==> config.mk <==
export PLATFORM = ihp-sg13g2
export DESIGN_NAME = debounce_onepulse_vector
export DESIGN_NICKNAME = d
export VERILOG_FILES = /design/src/rtl/debounce_onepulse_vector.sv
export SDC_FILE = /design/constraint.sdc
export NUM_CORES = 1
export LEC_CHECK = 0
export BUFFER_PORTS_ARGS = -buffer_cell sg13g2_buf_2
export CAP_MARGIN = 20
export CORE_MARGIN = 24
export CORE_UTILIZATION = 53
export DETAILED_ROUTE_END_ITERATION = 8
export PLACE_DENSITY = 0.76
export SYNTH_ARGS = -nofsm -noshare
export SYNTH_HDL_FRONTEND = slang
export SYNTH_SLANG_ARGS = --single-unit
==> constraint.sdc <==
create_clock -name clk_op -period 0.8 [get_ports clk_op]
set_input_delay 0.2 -clock clk_op [delete_from_list [all_inputs] [get_ports clk_op]]
set_output_delay 0.2 -clock clk_op [all_outputs]
set_load 0.03 [all_outputs]
==> src/rtl/debounce_onepulse_vector.sv <==
// Purpose: per-channel 2-flop sync + debounce of active-low buttons, with one-cycle active-low edge pulses.
// Latency: input change before edge N is accepted (level and pulse) on edge N+1+DEBOUNCE_CYCLES.
// Backpressure: none; free-running, every channel independent. Optional macro: ONEPULSE_AUTOREPEAT_EN.
module debounce_onepulse_vector #(
   parameter int SIGNAL_BIT_WIDTH = 8,
   parameter int DEBOUNCE_CYCLES  = 4,
   parameter int EDGE_MODE        = 0,
   parameter int HOLD_CYCLES      = 16,
   parameter int REPEAT_CYCLES    = 8
) (
   input  logic                        clk_op,
   input  logic                        reset,
   input  logic [SIGNAL_BIT_WIDTH-1:0] signals_n,
   output logic [SIGNAL_BIT_WIDTH-1:0] signals_onepulsed_n,
   output logic [SIGNAL_BIT_WIDTH-1:0] signals_debounced_n
);

   // Out-of-range edge modes fall back to press-only.
   localparam int MODE          = (EDGE_MODE < 0 || EDGE_MODE > 2) ? 0 : EDGE_MODE;
   localparam bit PULSE_PRESS   = (MODE != 1);
   localparam bit PULSE_RELEASE = (MODE != 0);

   localparam int DB_W = $clog2(DEBOUNCE_CYCLES + 1);
   // Acceptance happens on the edge where the count would reach DEBOUNCE_CYCLES.
   localparam logic [DB_W-1:0] DB_LAST = DB_W'(DEBOUNCE_CYCLES - 1);

   logic [SIGNAL_BIT_WIDTH-1:0] sync1;
   logic [SIGNAL_BIT_WIDTH-1:0] sync2;
   logic [DB_W-1:0]             db_cnt [SIGNAL_BIT_WIDTH];
   logic [SIGNAL_BIT_WIDTH-1:0] accept;
   logic [SIGNAL_BIT_WIDTH-1:0] press_acc;
   logic [SIGNAL_BIT_WIDTH-1:0] rel_acc;
   logic [SIGNAL_BIT_WIDTH-1:0] rpt_fire;

   // Two-flop synchroniser for the asynchronous button pins.
   always_ff @(posedge clk_op) begin
      if (reset) begin
         sync1 <= '1;
         sync2 <= '1;
      end else begin
         sync1 <= signals_n;
         sync2 <= sync1;
      end
   end

   // Acceptance decode: sampled level differs and has persisted long enough.
   always_comb begin
      accept    = '0;
      press_acc = '0;
      rel_acc   = '0;
      for (int i = 0; i < SIGNAL_BIT_WIDTH; i++) begin
         accept[i]    = (sync2[i] != signals_debounced_n[i]) && (db_cnt[i] >= DB_LAST);
         press_acc[i] = accept[i] && !sync2[i];
         rel_acc[i]   = accept[i] && sync2[i];
      end
   end

   // Debounce counters and accepted levels; counter saturates rather than wrapping.
   always_ff @(posedge clk_op) begin
      if (reset) begin
         signals_debounced_n <= '1;
         for (int i = 0; i < SIGNAL_BIT_WIDTH; i++) begin
            db_cnt[i] <= '0;
         end
      end else begin
         for (int i = 0; i < SIGNAL_BIT_WIDTH; i++) begin
            if (sync2[i] == signals_debounced_n[i]) begin
               db_cnt[i] <= '0;
            end else if (accept[i]) begin
               signals_debounced_n[i] <= sync2[i];
               db_cnt[i]              <= '0;
            end else if (db_cnt[i] != DB_W'(DEBOUNCE_CYCLES)) begin
               db_cnt[i] <= db_cnt[i] + DB_W'(1);
            end
         end
      end
   end

`ifdef ONEPULSE_AUTOREPEAT_EN
   localparam int HR_MAX = (HOLD_CYCLES > REPEAT_CYCLES) ? HOLD_CYCLES : REPEAT_CYCLES;
   localparam int HR_W   = $clog2(HR_MAX + 1);
   localparam logic [HR_W-1:0] HOLD_LAST = HR_W'(HOLD_CYCLES - 1);
   localparam logic [HR_W-1:0] REP_LAST  = HR_W'(REPEAT_CYCLES - 1);

   logic [HR_W-1:0]             hold_cnt [SIGNAL_BIT_WIDTH];
   logic [SIGNAL_BIT_WIDTH-1:0] in_repeat;

   // Repeat pulse is due when the held channel's counter hits the current interval;
   // an accepted release on the same edge suppresses it.
   always_comb begin
      rpt_fire = '0;
      for (int i = 0; i < SIGNAL_BIT_WIDTH; i++) begin
         rpt_fire[i] = PULSE_PRESS && !signals_debounced_n[i] && !rel_acc[i] &&
                       (in_repeat[i] ? (hold_cnt[i] >= REP_LAST) : (hold_cnt[i] >= HOLD_LAST));
      end
   end

   // Hold counter runs only while the debounced level is pressed; first interval is
   // HOLD_CYCLES, later intervals REPEAT_CYCLES.
   always_ff @(posedge clk_op) begin
      if (reset) begin
         in_repeat <= '0;
         for (int i = 0; i < SIGNAL_BIT_WIDTH; i++) begin
            hold_cnt[i] <= '0;
         end
      end else begin
         for (int i = 0; i < SIGNAL_BIT_WIDTH; i++) begin
            if (signals_debounced_n[i] || rel_acc[i]) begin
               hold_cnt[i]  <= '0;
               in_repeat[i] <= 1'b0;
            end else if (rpt_fire[i]) begin
               hold_cnt[i]  <= '0;
               in_repeat[i] <= 1'b1;
            end else if (hold_cnt[i] != HR_W'(HR_MAX)) begin
               hold_cnt[i] <= hold_cnt[i] + HR_W'(1);
            end
         end
      end
   end
`else
   assign rpt_fire = '0;
`endif

   // Registered pulse output: low for the single edge of a matching acceptance or repeat.
   always_ff @(posedge clk_op) begin
      if (reset) begin
         signals_onepulsed_n <= '1;
      end else begin
         signals_onepulsed_n <= ~((press_acc & {SIGNAL_BIT_WIDTH{PULSE_PRESS}}) |
                                  (rel_acc   & {SIGNAL_BIT_WIDTH{PULSE_RELEASE}}) |
                                  rpt_fire);
      end
   end

endmodule

== Word level (Yosys, flattened, before mapping) ==
Memory sizes are Yosys's and may differ from the RTL's.
Cells that the tools add are included.

* Output and inout port bits: 16
* Bits of input ports: 10
* Bits in writable memories: 24
* Word-level logic and storage cells: 239
* Memories kept: 1
* Bits in registers: 32

{| class="wikitable"
|+ Memories
! name !! words !! bits a word !! rd ports !! clocked after Yosys merged registers in !! wr ports !! RTL line !! RTL
|-
| db_cnt || 8 || 3 || 8 || 0 || 8 || 29 || <nowiki>logic [DB_W-1:0] db_cnt [SIGNAL_BIT_WIDTH];</nowiki>
|}

* Reductions and logical operators: 32
* Equality and inequality tests: 24
* Bitwise gates (word level): 33
* Mux-type cells: 122
* Add/subtract/negate cells: 8
* $lt $le $gt $ge: 8

{| class="wikitable"
|+ Operator list
! cell !! number
|-
| $mux 1 || 98
|-
| $mux 3 || 24
|-
| $add 3x1->3 const B || 8
|-
| $ge 3x2->1 const B || 8
|-
| $ne 3x3->1 const B || 8
|-
| $or 1x1->1 || 24
|-
| $logic_and 1x1->1 || 16
|-
| $reduce_and 2->1 || 8
|-
| $eq 1x1->1 || 8
|-
| $logic_not 1->1 || 8
|-
| $ne 1x1->1 || 8
|-
| $not 1->1 || 8
|-
| $not 8->8 || 1
|}

== Logic depth before layout (Yosys ltp) ==
Gate-level depths: netlist of the first run.
An unclocked memory read counts as a cell.

* Word-level depth: 9
* Depth in mapped cells: 3

== Worst setup path before layout of the first run ==
OpenSTA, ideal clock, no wires.

* Kind: reg2reg
* From: reg signals_debounced_n[1]
* To: mem db_cnt[0][4] (netlist bit)
* Clock period less this slack: 0.663 ns
* Arrival time: 0.527 ns
* Cell stages (with the launch flop): 3
* Buffers on the path: 0
* Path slack: 0.137 ns
* Data required time: 0.664 ns
* Path through: dfrbpq_1 -> xnor2_1 -> nor4_2

{| class="wikitable"
|+ RTL lines
! element !! RTL line !! RTL
|-
| start, declared || 15 || <nowiki>output logic [SIGNAL_BIT_WIDTH-1:0] signals_debounced_n</nowiki>
|-
| start signal, assigned by index || 70 || <nowiki>signals_debounced_n[i] <= sync2[i];</nowiki>
|-
| end, declared || 29 ||
|}

== Worst setup path in the final report of the first run ==
* From: reg signals_debounced_n[4]
* To: out signals_debounced_n[4]

No word-level cell between the ends.

==> results.ini, run 1 <==
[floorplanning]
num_rows=22
start_util_pct=56.7
die_area_sq_mm=0.0187
ios=26
tap-cell-count=0
die_w_um=137
dieHeight_um=137
core_sq_mm=0.00734

[power_and_ir_drop]
power.density_mw_per_mm2=957
peakVddDrop_mv=6.31
power.leakage_nw=167

[critical_path]
path_delay_family=flip-flops
crit_path_end_kind=output port
critPathRequiredTime_ns=0.60
start_kind=flip-flop
cp_max_fo=3
cp_slowest_cell=dfrbpq_2
max_stage_delay_ns=0.20
path_cells=buf_4
cp.arrival_ns=0.55
crit_type=flip-flop to output port
path_buf_inv=1

[placed_design]
place_congestion=0.474
io_buffers=25
dp.cells=252
hpwlAfterDp_um=3630

[final_layout]
diodes=0
drive_gt1_share_pct=27.5
post-route-util_pct=69.0
final_cells=269
nets=281
area_growth_pct=21.7

[timing]
fin_worst_skew_ns=0.00263
tns_ns=0
finalCritPeriodShare_pct=93.4
setup_viol=0
post-route-min-period_ns=0.747
slew_violations=0
drv_fanout=0
fmax_mhz=1340
worstMarginPinSlew_ns=0.150
hold_viol_final=0
whs_ns=0.131
slew_headroom_pct=94.0

[detailed_routing]
vias=1240
ant_nets=0
dr.pass1.iters=6
drc=0
via_per_inst=4.61
drt-total-wl_um=4850
drt_iter0_drc=28
wl_per_cell_um=18.0

[synthesis]
yosys-top-cells-count=dfrbpq_1 (56), or2_1 (22), xnor2_1 (16)
postSynthAreaPerCell_sq_um=26.2
ys_warn_count=1
synth_area_sq_mm=0.00417
syn_inst=159
synth.area.top_cells=dfrbpq_1 (66%), nor4_2 (7.8%), xnor2_1 (5.6%)
synth.distinct_cells=17
synth_top_area_share_pct=65.9
yosys.area.top_type=dfrbpq_1
seq_area_frac_synth_pct=65.9
ys.flop_type=dfrbpq_1
ys_seq_elements=56
yosys.cell_count.top_type=dfrbpq_1

[clock_network]
clkTransAtPathRegs_ns=0.05
cts_tree=built
cts_made_buffers=9
cts_root_buf=buf_4
htree_levels=3
clockBufferDepth=2
cts_sinks=56
cts_hold_buf=0
insertion_delay_ns=0.23

[min_path]
min_path_type=primary input to flip-flop

[global_routing]
grt_use_total_pct=3.97
gr-total-overflow=0
grt_pass1_vias=1345
grt_pass1_wl_um=7940
antenna_found_initial=0
grt_max_degree=9

[status]
outcome=finished, final reports clean

[run]
max-cap-violations=0

-- power by group --
part / internal (mW) / switching [mW]
Combinational: 0.0980 / 0.117
Sequential: 3.68 / 0.0326
Clock: 0.414 / 0.515
-- layer usage --
metal,global-route usage (%),up-vias,wire length [um]
Metal3,5.99,4,2040
Metal5,0,-,0
Metal4,0,0,21
Metal2,10.4,495,2780
Metal1,-,741,-
-- stage by stage --
stage | instance area [sq um] | total power [mW] | setup slack [ns]
global route | 5070 | 5.02 | -0.00630
finish | 5070 | 4.85 | 0.0530
CTS | 5000 | 4.90 | 0.000571
detailed placement | 4820 | 3.95 | -0.0153
floorplan | 4620 | 3.91 | 0.137
global placement | 4820 | 3.94 | 0.0187
-- timing repair --
item	in CTS	in global routing
resized for setup	14	3
setup endpoints to repair	7	8
pin swaps	0	0
setup buffers	0	8
-- worst register-to-register path: stages, from the launching register on --
cell and delay [ns]:
dfrbpq_2 0.19, buf_1 0.09, xnor2_1 0.15, nor4_2 0.13
-- sequential cells by signal (all words and copies together), names as in the netlist --
signal,cells
sync2,8
signals_debounced_n,8
signals_onepulsed_n,8
db_cnt,24
sync1,8
-- final timing paths --
path	start	endpoint	slack, ns	depth (start not counted)
worst min register to register	db_cnt[1][11]	db_cnt[1][9]	0.28	1
worst max register to register	signals_debounced_n[1]	db_cnt[0][4]	0.10	3
worst min-delay path	signals_n[5]	sync1[5]	0.13	2
worst max-delay path	signals_debounced_n[4]	signals_debounced_n[4]	0.05	1
-- placed cells by master, fill, tap and decap left out, drive strengths merged --
| cell | instances |
|---|---|
| nand3 | 3 |
| nor2 | 3 |
| xnor2 | 16 |
| mux2 | 8 |
| inv | 5 |
| buf | 53 |
| or3 | 5 |
| dfrbpq | 56 |
| tiehi | 56 |
| tielo | 8 |
| a21o | 3 |
| a21oi | 5 |
| nor4 | 16 |
| or2 | 32 |
-- area by class of cell --
| class | count | area, sq um |
|---|---|---|
| Timing Repair Buffer | 44 | 472 |
| Multi-Input combinational cell | 91 | 1220 |
| Inverter | 5 | 27.2 |
| Fill cell | 351 | 2270 |
| Tie cell | 64 | 464 |
| Sequential cell | 56 | 2760 |
| Clock buffer | 9 | 131 |
-- cells by family after synthesis --
kind of cell           after synthesis  share of synthesized area (%)
XOR/XNOR                            16                           5.57
other                                2                          0.348
AND/OR/NAND/NOR                     59                           18.2
multiplexers                         8                           3.48
AO/OA/AOI/OAI                        8                           2.00
buffers and inverters               10                           4.53
flip-flops                          56                           65.9
(Power assumes the default switching activity.)
==> inputs of run 2 (changes only) <==
==> constraint.sdc (replaced) <==
create_clock -name clk_op -period 0.8 [get_ports clk_op]
set_input_delay 0.12 -clock clk_op [delete_from_list [all_inputs] [get_ports clk_op]]
set_output_delay 0.12 -clock clk_op [all_outputs]
set_load 0.03 [all_outputs]
==> run 2 against run 1 <==
Clock skew increased by 0.0012 ns. Cell count decreased by 3.0%. First-iteration DRC count increased by 93%. Routed wire length decreased by 2.2%. Design area decreased by 3.1%. Flip-flop and latch count unchanged. Worst hold slack got worse by 0.079 ns. Utilization decreased by 2.2 points. Critical path depth unchanged. Setup slack improved by 0.030 ns. Via count decreased by 4.4%. Sequential power about the same. Highest routed layer unchanged.
==> results.ini, run 2 (synthesis gave the netlist of run 1 again) <==
[status]
outcome=finished, final reports clean

[final_layout]
nets=273  ; -2.8%
top_register=db_cnt
largest_register_ffs=24  ; unchanged
area_growth_pct=17.9
multi_input_area_sq_mm=0.00122  ; unchanged
final_cells=261  ; -3.0%
seqCellArea_sq_mm=0.00274  ; -0.53%
drive_gt1_share_pct=24.5  ; -3.0 points
layout_common_cells=dfrbpq_1 (56), tiehi (56), buf_2 (28)
finalInstanceArea_sq_mm=0.00491  ; -3.1%
diodes=0  ; unchanged
fillCellCount=349  ; -0.57%

[critical_path]
cp-startpoint=signals_debounced_n[2]
critPathRequiredTime_ns=0.68  ; +0.08 ns
path_delay_family=flip-flops
crit_path_end_kind=output port
worstRegToRegCells=2  ; -1
r2r-end=db_cnt[0][10]
cp.arrival_ns=0.60  ; +0.05 ns
crit_type=flip-flop to output port
timing.rr.start=signals_debounced_n[3]
reg2reg_slack_ns=0.15  ; +0.05 ns
cp_max_fo=4  ; +1
cp_slowest_cell=dfrbpq_1
path_cells=buf_2
max_stage_delay_ns=0.23  ; +0.03 ns
start_kind=flip-flop
path_buf_inv=1  ; unchanged

[detailed_routing]
via_per_inst=4.54  ; -1.5%
drt-total-wl_um=4740  ; -2.2%
drt_iter0_drc=54  ; +93%
wl_per_cell_um=18.1  ; +0.75%
wl_metal2_um=2690  ; -3.4%
route.metal3.wl_um=1950  ; -4.2%
ant_nets=0  ; unchanged
dr.pass1.iters=4  ; -2
drc=0  ; unchanged
vias=1185  ; -4.4%
wl_metal4_um=94  ; +350%

[power_and_ir_drop]
sequentialPowerShare_pct=76.5  ; about the same
peakVddDrop_mv=14.2  ; +130%
switching_share_pct=13.9  ; +0.20 points
power.density_mw_per_mm2=985  ; +3.0%
pwr-share-comb_pct=4.0  ; -0.4 points
p_int_mw=4.17  ; -0.51%
p_switching_uw=673  ; +1.2%
power.leakage_nw=176  ; +5.6%
clkPwrFrac_pct=19.5  ; +0.4 points

[global_routing]
grt_use_total_pct=3.91  ; -0.061 points
grt_pass1_wl_um=7740  ; -2.5%
grt_max_degree=9  ; unchanged
grt_pass1_vias=1306  ; -2.9%
gr-total-overflow=0  ; unchanged
antenna_found_initial=0  ; unchanged

[timing]
slew_headroom_pct=93.9  ; -0.096 points
slew_violations=0  ; unchanged
fmax_mhz=1390  ; +4.2%
hold_viol_final=0  ; unchanged
setup_viol=0  ; unchanged
worstMarginPinSlew_ns=0.152  ; +0.00241 ns
rsz0062_at_grt=no
tns_ns=0  ; unchanged
finalCritPeriodShare_pct=89.6  ; -3.7 points
fin_worst_skew_ns=0.00381  ; +0.00118 ns
post-route-min-period_ns=0.717  ; -0.0298 ns
drv_fanout=0  ; unchanged

[floorplanning]
dieHeight_um=137  ; unchanged
num_rows=22  ; unchanged
die_w_um=137  ; unchanged
die_area_sq_mm=0.0187  ; unchanged
tap-cell-count=0  ; unchanged
core_sq_mm=0.00734  ; unchanged
start_util_pct=56.7  ; unchanged
ios=26  ; unchanged

[min_path]
worstHoldPathCells=2  ; unchanged
min_path_type=primary input to flip-flop
min_from=signals_n[6]
holdPathEnd=sync1[6]

[clock_network]
cts_made_buffers=9  ; unchanged
cts_sinks=56  ; unchanged
insertion_delay_ns=0.23  ; about the same
cts_hold_buf=0  ; unchanged
cts_resized=0  ; -14
cts_tree=built
post-cts-setup-buffers=0  ; unchanged
clockBufferDepth=2  ; unchanged
htree_levels=3  ; unchanged
clkTransAtPathRegs_ns=0.05  ; about the same
cts_root_buf=buf_4

[placed_design]
place_congestion=0.470  ; -0.91%
io_buffers=25  ; unchanged
hpwlAfterDp_um=3610  ; -0.55%
dp.cells=252  ; unchanged
placed_area_sq_mm=0.00478  ; -0.72%

[run]
max-cap-violations=0  ; unchanged

## run 2: cell types whose count changed in the layout (fill, tap and decap cells not counted)
cell | before | now
buf_2 | 18 | 28
buf_1 | 12 | 6
buf_8 | 2 | 0
buf_4 | 21 | 11
dfrbpq_2 | 8 | 0
dfrbpq_1 | 48 | 56
## run 2: final cells by class
| cell class | count | area share, % |
|---|---|---|
| Clock buffer | 9 | 2.66 |
| Multi-Input combinational cell | 91 | 24.8 |
| Sequential cell | 56 | 55.9 |
| Inverter | 5 | 0.554 |
| Timing Repair Buffer | 36 | 6.65 |
| Tie cell | 64 | 9.46 |
## run 2: metal layers
layer	track usage, %	up-vias	part of all wire, %
Metal4	0	0	2.0
Metal5	0	-	0
Metal3	5.79	8	41
Metal2	10.4	456	57
Metal1	-	721	-
## run 2: power groups by stage
stage / sequential [mW] / combinational, mW / clock (mW)
2_1_floorplan: 3.76 / 0.152 / 0
3_3_place_gp: 3.75 / 0.188 / 0
3_5_place_dp: 3.75 / 0.191 / 0
4_1_cts: 3.70 / 0.192 / 0.993
5_1_grt: 3.71 / 0.219 / 1.09
6_report: 3.71 / 0.194 / 0.941
## run 2: worst max-delay path by stage
| stage | end | depth (start not counted) |
|---|---|---|
| 2_1_floorplan | db_cnt[0][4] | 2 |
| 3_3_place_gp | signals_onepulsed_n[4] | 4 |
| 3_5_place_dp | signals_onepulsed_n[4] | 4 |
| 4_1_cts | signals_debounced_n[2] | 1 |
| 5_1_grt | signals_debounced_n[2] | 1 |
| 6_report | signals_debounced_n[2] | 1 |
## run 2: metrics by stage
step / setup slack [ns] / power (mW) / hold slack, ns / util, %
global route: 0.0104 / 5.01 / 0.0204 / 66.9
floorplan: 0.137 / 3.91 / 0.225 / -
global placement: 0.0623 / 3.94 / 0.268 / 65.1
CTS: 0.0539 / 4.89 / 0.0361 / 66.9
detailed placement: 0.0475 / 3.94 / 0.271 / 65.1
finish: 0.0828 / 4.84 / 0.0520 / 66.9
==> inputs of run 3 (changes only) <==
Settings changed: CORE_UTILIZATION 53 to 45, PLACE_DENSITY 0.76 to 0.66.
==> run 3 against run 2 <==
Power up 0.24%. Sequential power about the same. Via count up 1.3%. Flip-flop and latch count unchanged. Critical path depth unchanged. Combinational power about the same.
==> results.ini, run 3 (synthesis gave the netlist of run 1 again) <==
[status]
outcome=finished, final reports clean

[floorplanning]
num_rows=24  ; +9.1%
start_util_pct=47.8  ; -8.9 points
die_w_um=144  ; +5.5%
tap-cell-count=0  ; unchanged
die_area_sq_mm=0.0208  ; +11%
dieHeight_um=144  ; +5.5%
ios=26  ; unchanged
core_sq_mm=0.00871  ; +19%

[min_path]
min_path_type=primary input to flip-flop

[clock_network]
cts_hold_buf=0  ; unchanged
cts_resized=0  ; unchanged
post-cts-setup-buffers=0  ; unchanged
insertion_delay_ns=0.23  ; about the same
cts_made_buffers=9  ; unchanged
clockBufferDepth=2  ; unchanged
cts_sinks=56  ; unchanged
cts_tree=built
cts_root_buf=buf_4
clkTransAtPathRegs_ns=0.05  ; about the same
htree_levels=3  ; unchanged

[critical_path]
start_kind=flip-flop
path_delay_family=flip-flops
critPathRequiredTime_ns=0.68  ; about the same
path_cells=buf_2
cp.arrival_ns=0.59  ; about the same
crit_path_end_kind=output port
crit_type=flip-flop to output port
path_buf_inv=1  ; unchanged
max_stage_delay_ns=0.23  ; about the same
cp_slowest_cell=dfrbpq_1
cp_max_fo=4  ; unchanged

[final_layout]
nets=273  ; unchanged
area_growth_pct=17.9  ; about the same
diodes=0  ; unchanged
largest_register_ffs=24  ; unchanged
layout_common_cells=dfrbpq_1 (56), tiehi (56), buf_2 (28)
top_register=db_cnt
drive_gt1_share_pct=24.1  ; -0.38 points
finalInstanceArea_sq_mm=0.00491  ; about the same
fillCellCount=462  ; +32%
final_cells=261  ; unchanged

[global_routing]
grt_max_degree=9  ; unchanged
antenna_found_initial=0  ; unchanged
grt_pass1_wl_um=7160  ; -7.4%
grt_use_total_pct=3.13  ; -0.78 points
grt_pass1_vias=1220  ; -6.6%
gr-total-overflow=0  ; unchanged

[timing]
slew_violations=0  ; unchanged
drv_fanout=0  ; unchanged
slew_headroom_pct=93.7  ; -0.22 points
worstMarginPinSlew_ns=0.158  ; +0.00553 ns
tns_ns=0  ; unchanged
rsz0062_at_grt=no
setup_viol=0  ; unchanged
setup_ws_ns=0.0855  ; +0.00273 ns
fin_worst_skew_ns=0.00176  ; -0.00206 ns
hold_viol_final=0  ; unchanged
finalCritPeriodShare_pct=89.3  ; -0.34 points
post-route-min-period_ns=0.714  ; -0.00273 ns
fmax_mhz=1400  ; +0.38%

[placed_design]
place_congestion=0.469  ; -0.19%
dp.cells=252  ; unchanged
hpwlAfterDp_um=3420  ; -5.3%
pre_cts_ws_ns=0.0326  ; -0.0149 ns
io_buffers=25  ; unchanged
placed_area_sq_mm=0.00478  ; about the same

[run]
max-cap-violations=0  ; unchanged

[detailed_routing]
vias=1200  ; +1.3%
drt_iter0_drc=72  ; +33%
drt-total-wl_um=4510  ; -4.8%
via_per_inst=4.60  ; +1.3%
ant_nets=0  ; unchanged
drc=0  ; unchanged
dr.pass1.iters=3  ; -1
wl_per_cell_um=17.3  ; -4.8%

[power_and_ir_drop]
power.density_mw_per_mm2=987  ; +0.20%
peakVddDrop_mv=7.04  ; -50%
power.leakage_nw=260  ; +48%

run 3: cell types whose count changed in the layout (fill, tap and decap cells not counted):
| cell | delta |
|---|---|
| buf_8 | +1 |
| buf_1 | +1 |
| buf_4 | -2 |
run 3: report_power, final:
| part | switching (mW) | internal, mW |
|---|---|---|
| clock network | 0.540 | 0.415 |
| logic | 0.110 | 0.0832 |
| registers | 0.0337 | 3.67 |
| total | 0.684 | 4.17 |
run 3: path summary, 6_finish.rpt:
check / start / end / slack [ns] / cells past startpoint
worst max-delay path: signals_debounced_n[2] / signals_debounced_n[2] / 0.09 / 1
worst min-delay path: signals_n[3] / sync1[3] / 0.05 / 2
worst max register to register: signals_debounced_n[1] / db_cnt[0][4] / 0.16 / 2
worst min register to register: sync1[1] / sync2[1] / 0.29 / 1
run 3: metrics by stage:
stage	util [%]	hold WS, ns	power [mW]
6_report	56.4	0.0542	4.85
5_1_grt	56.4	0.0323	5.02
4_1_cts	56.4	0.0387	4.90
3_5_place_dp	54.9	0.272	3.94
3_3_place_gp	54.9	0.269	3.94
2_1_floorplan	-	0.225	3.91
run 3: area by class of cell:
class / count / area (sq um) / share of cell area, %
tie cells: 64 / 464 / 9.45
inverters: 5 / 27.2 / 0.554
repair buffers: 36 / 328 / 6.68
flip-flops and latches: 56 / 2740 / 55.8
multi-input cells: 91 / 1220 / 24.8
clock buffers: 9 / 131 / 2.66
run 3: routing by layer:
| metal | routed length [um] | global-route usage [%] | share of wire, % |
|---|---|---|---|
| Metal2 | 2420 | 7.60 | 54 |
| Metal3 | 2040 | 5.16 | 45 |
| Metal4 | 47 | 0 | 1.0 |
| Metal5 | 0 | 0 | 0 |
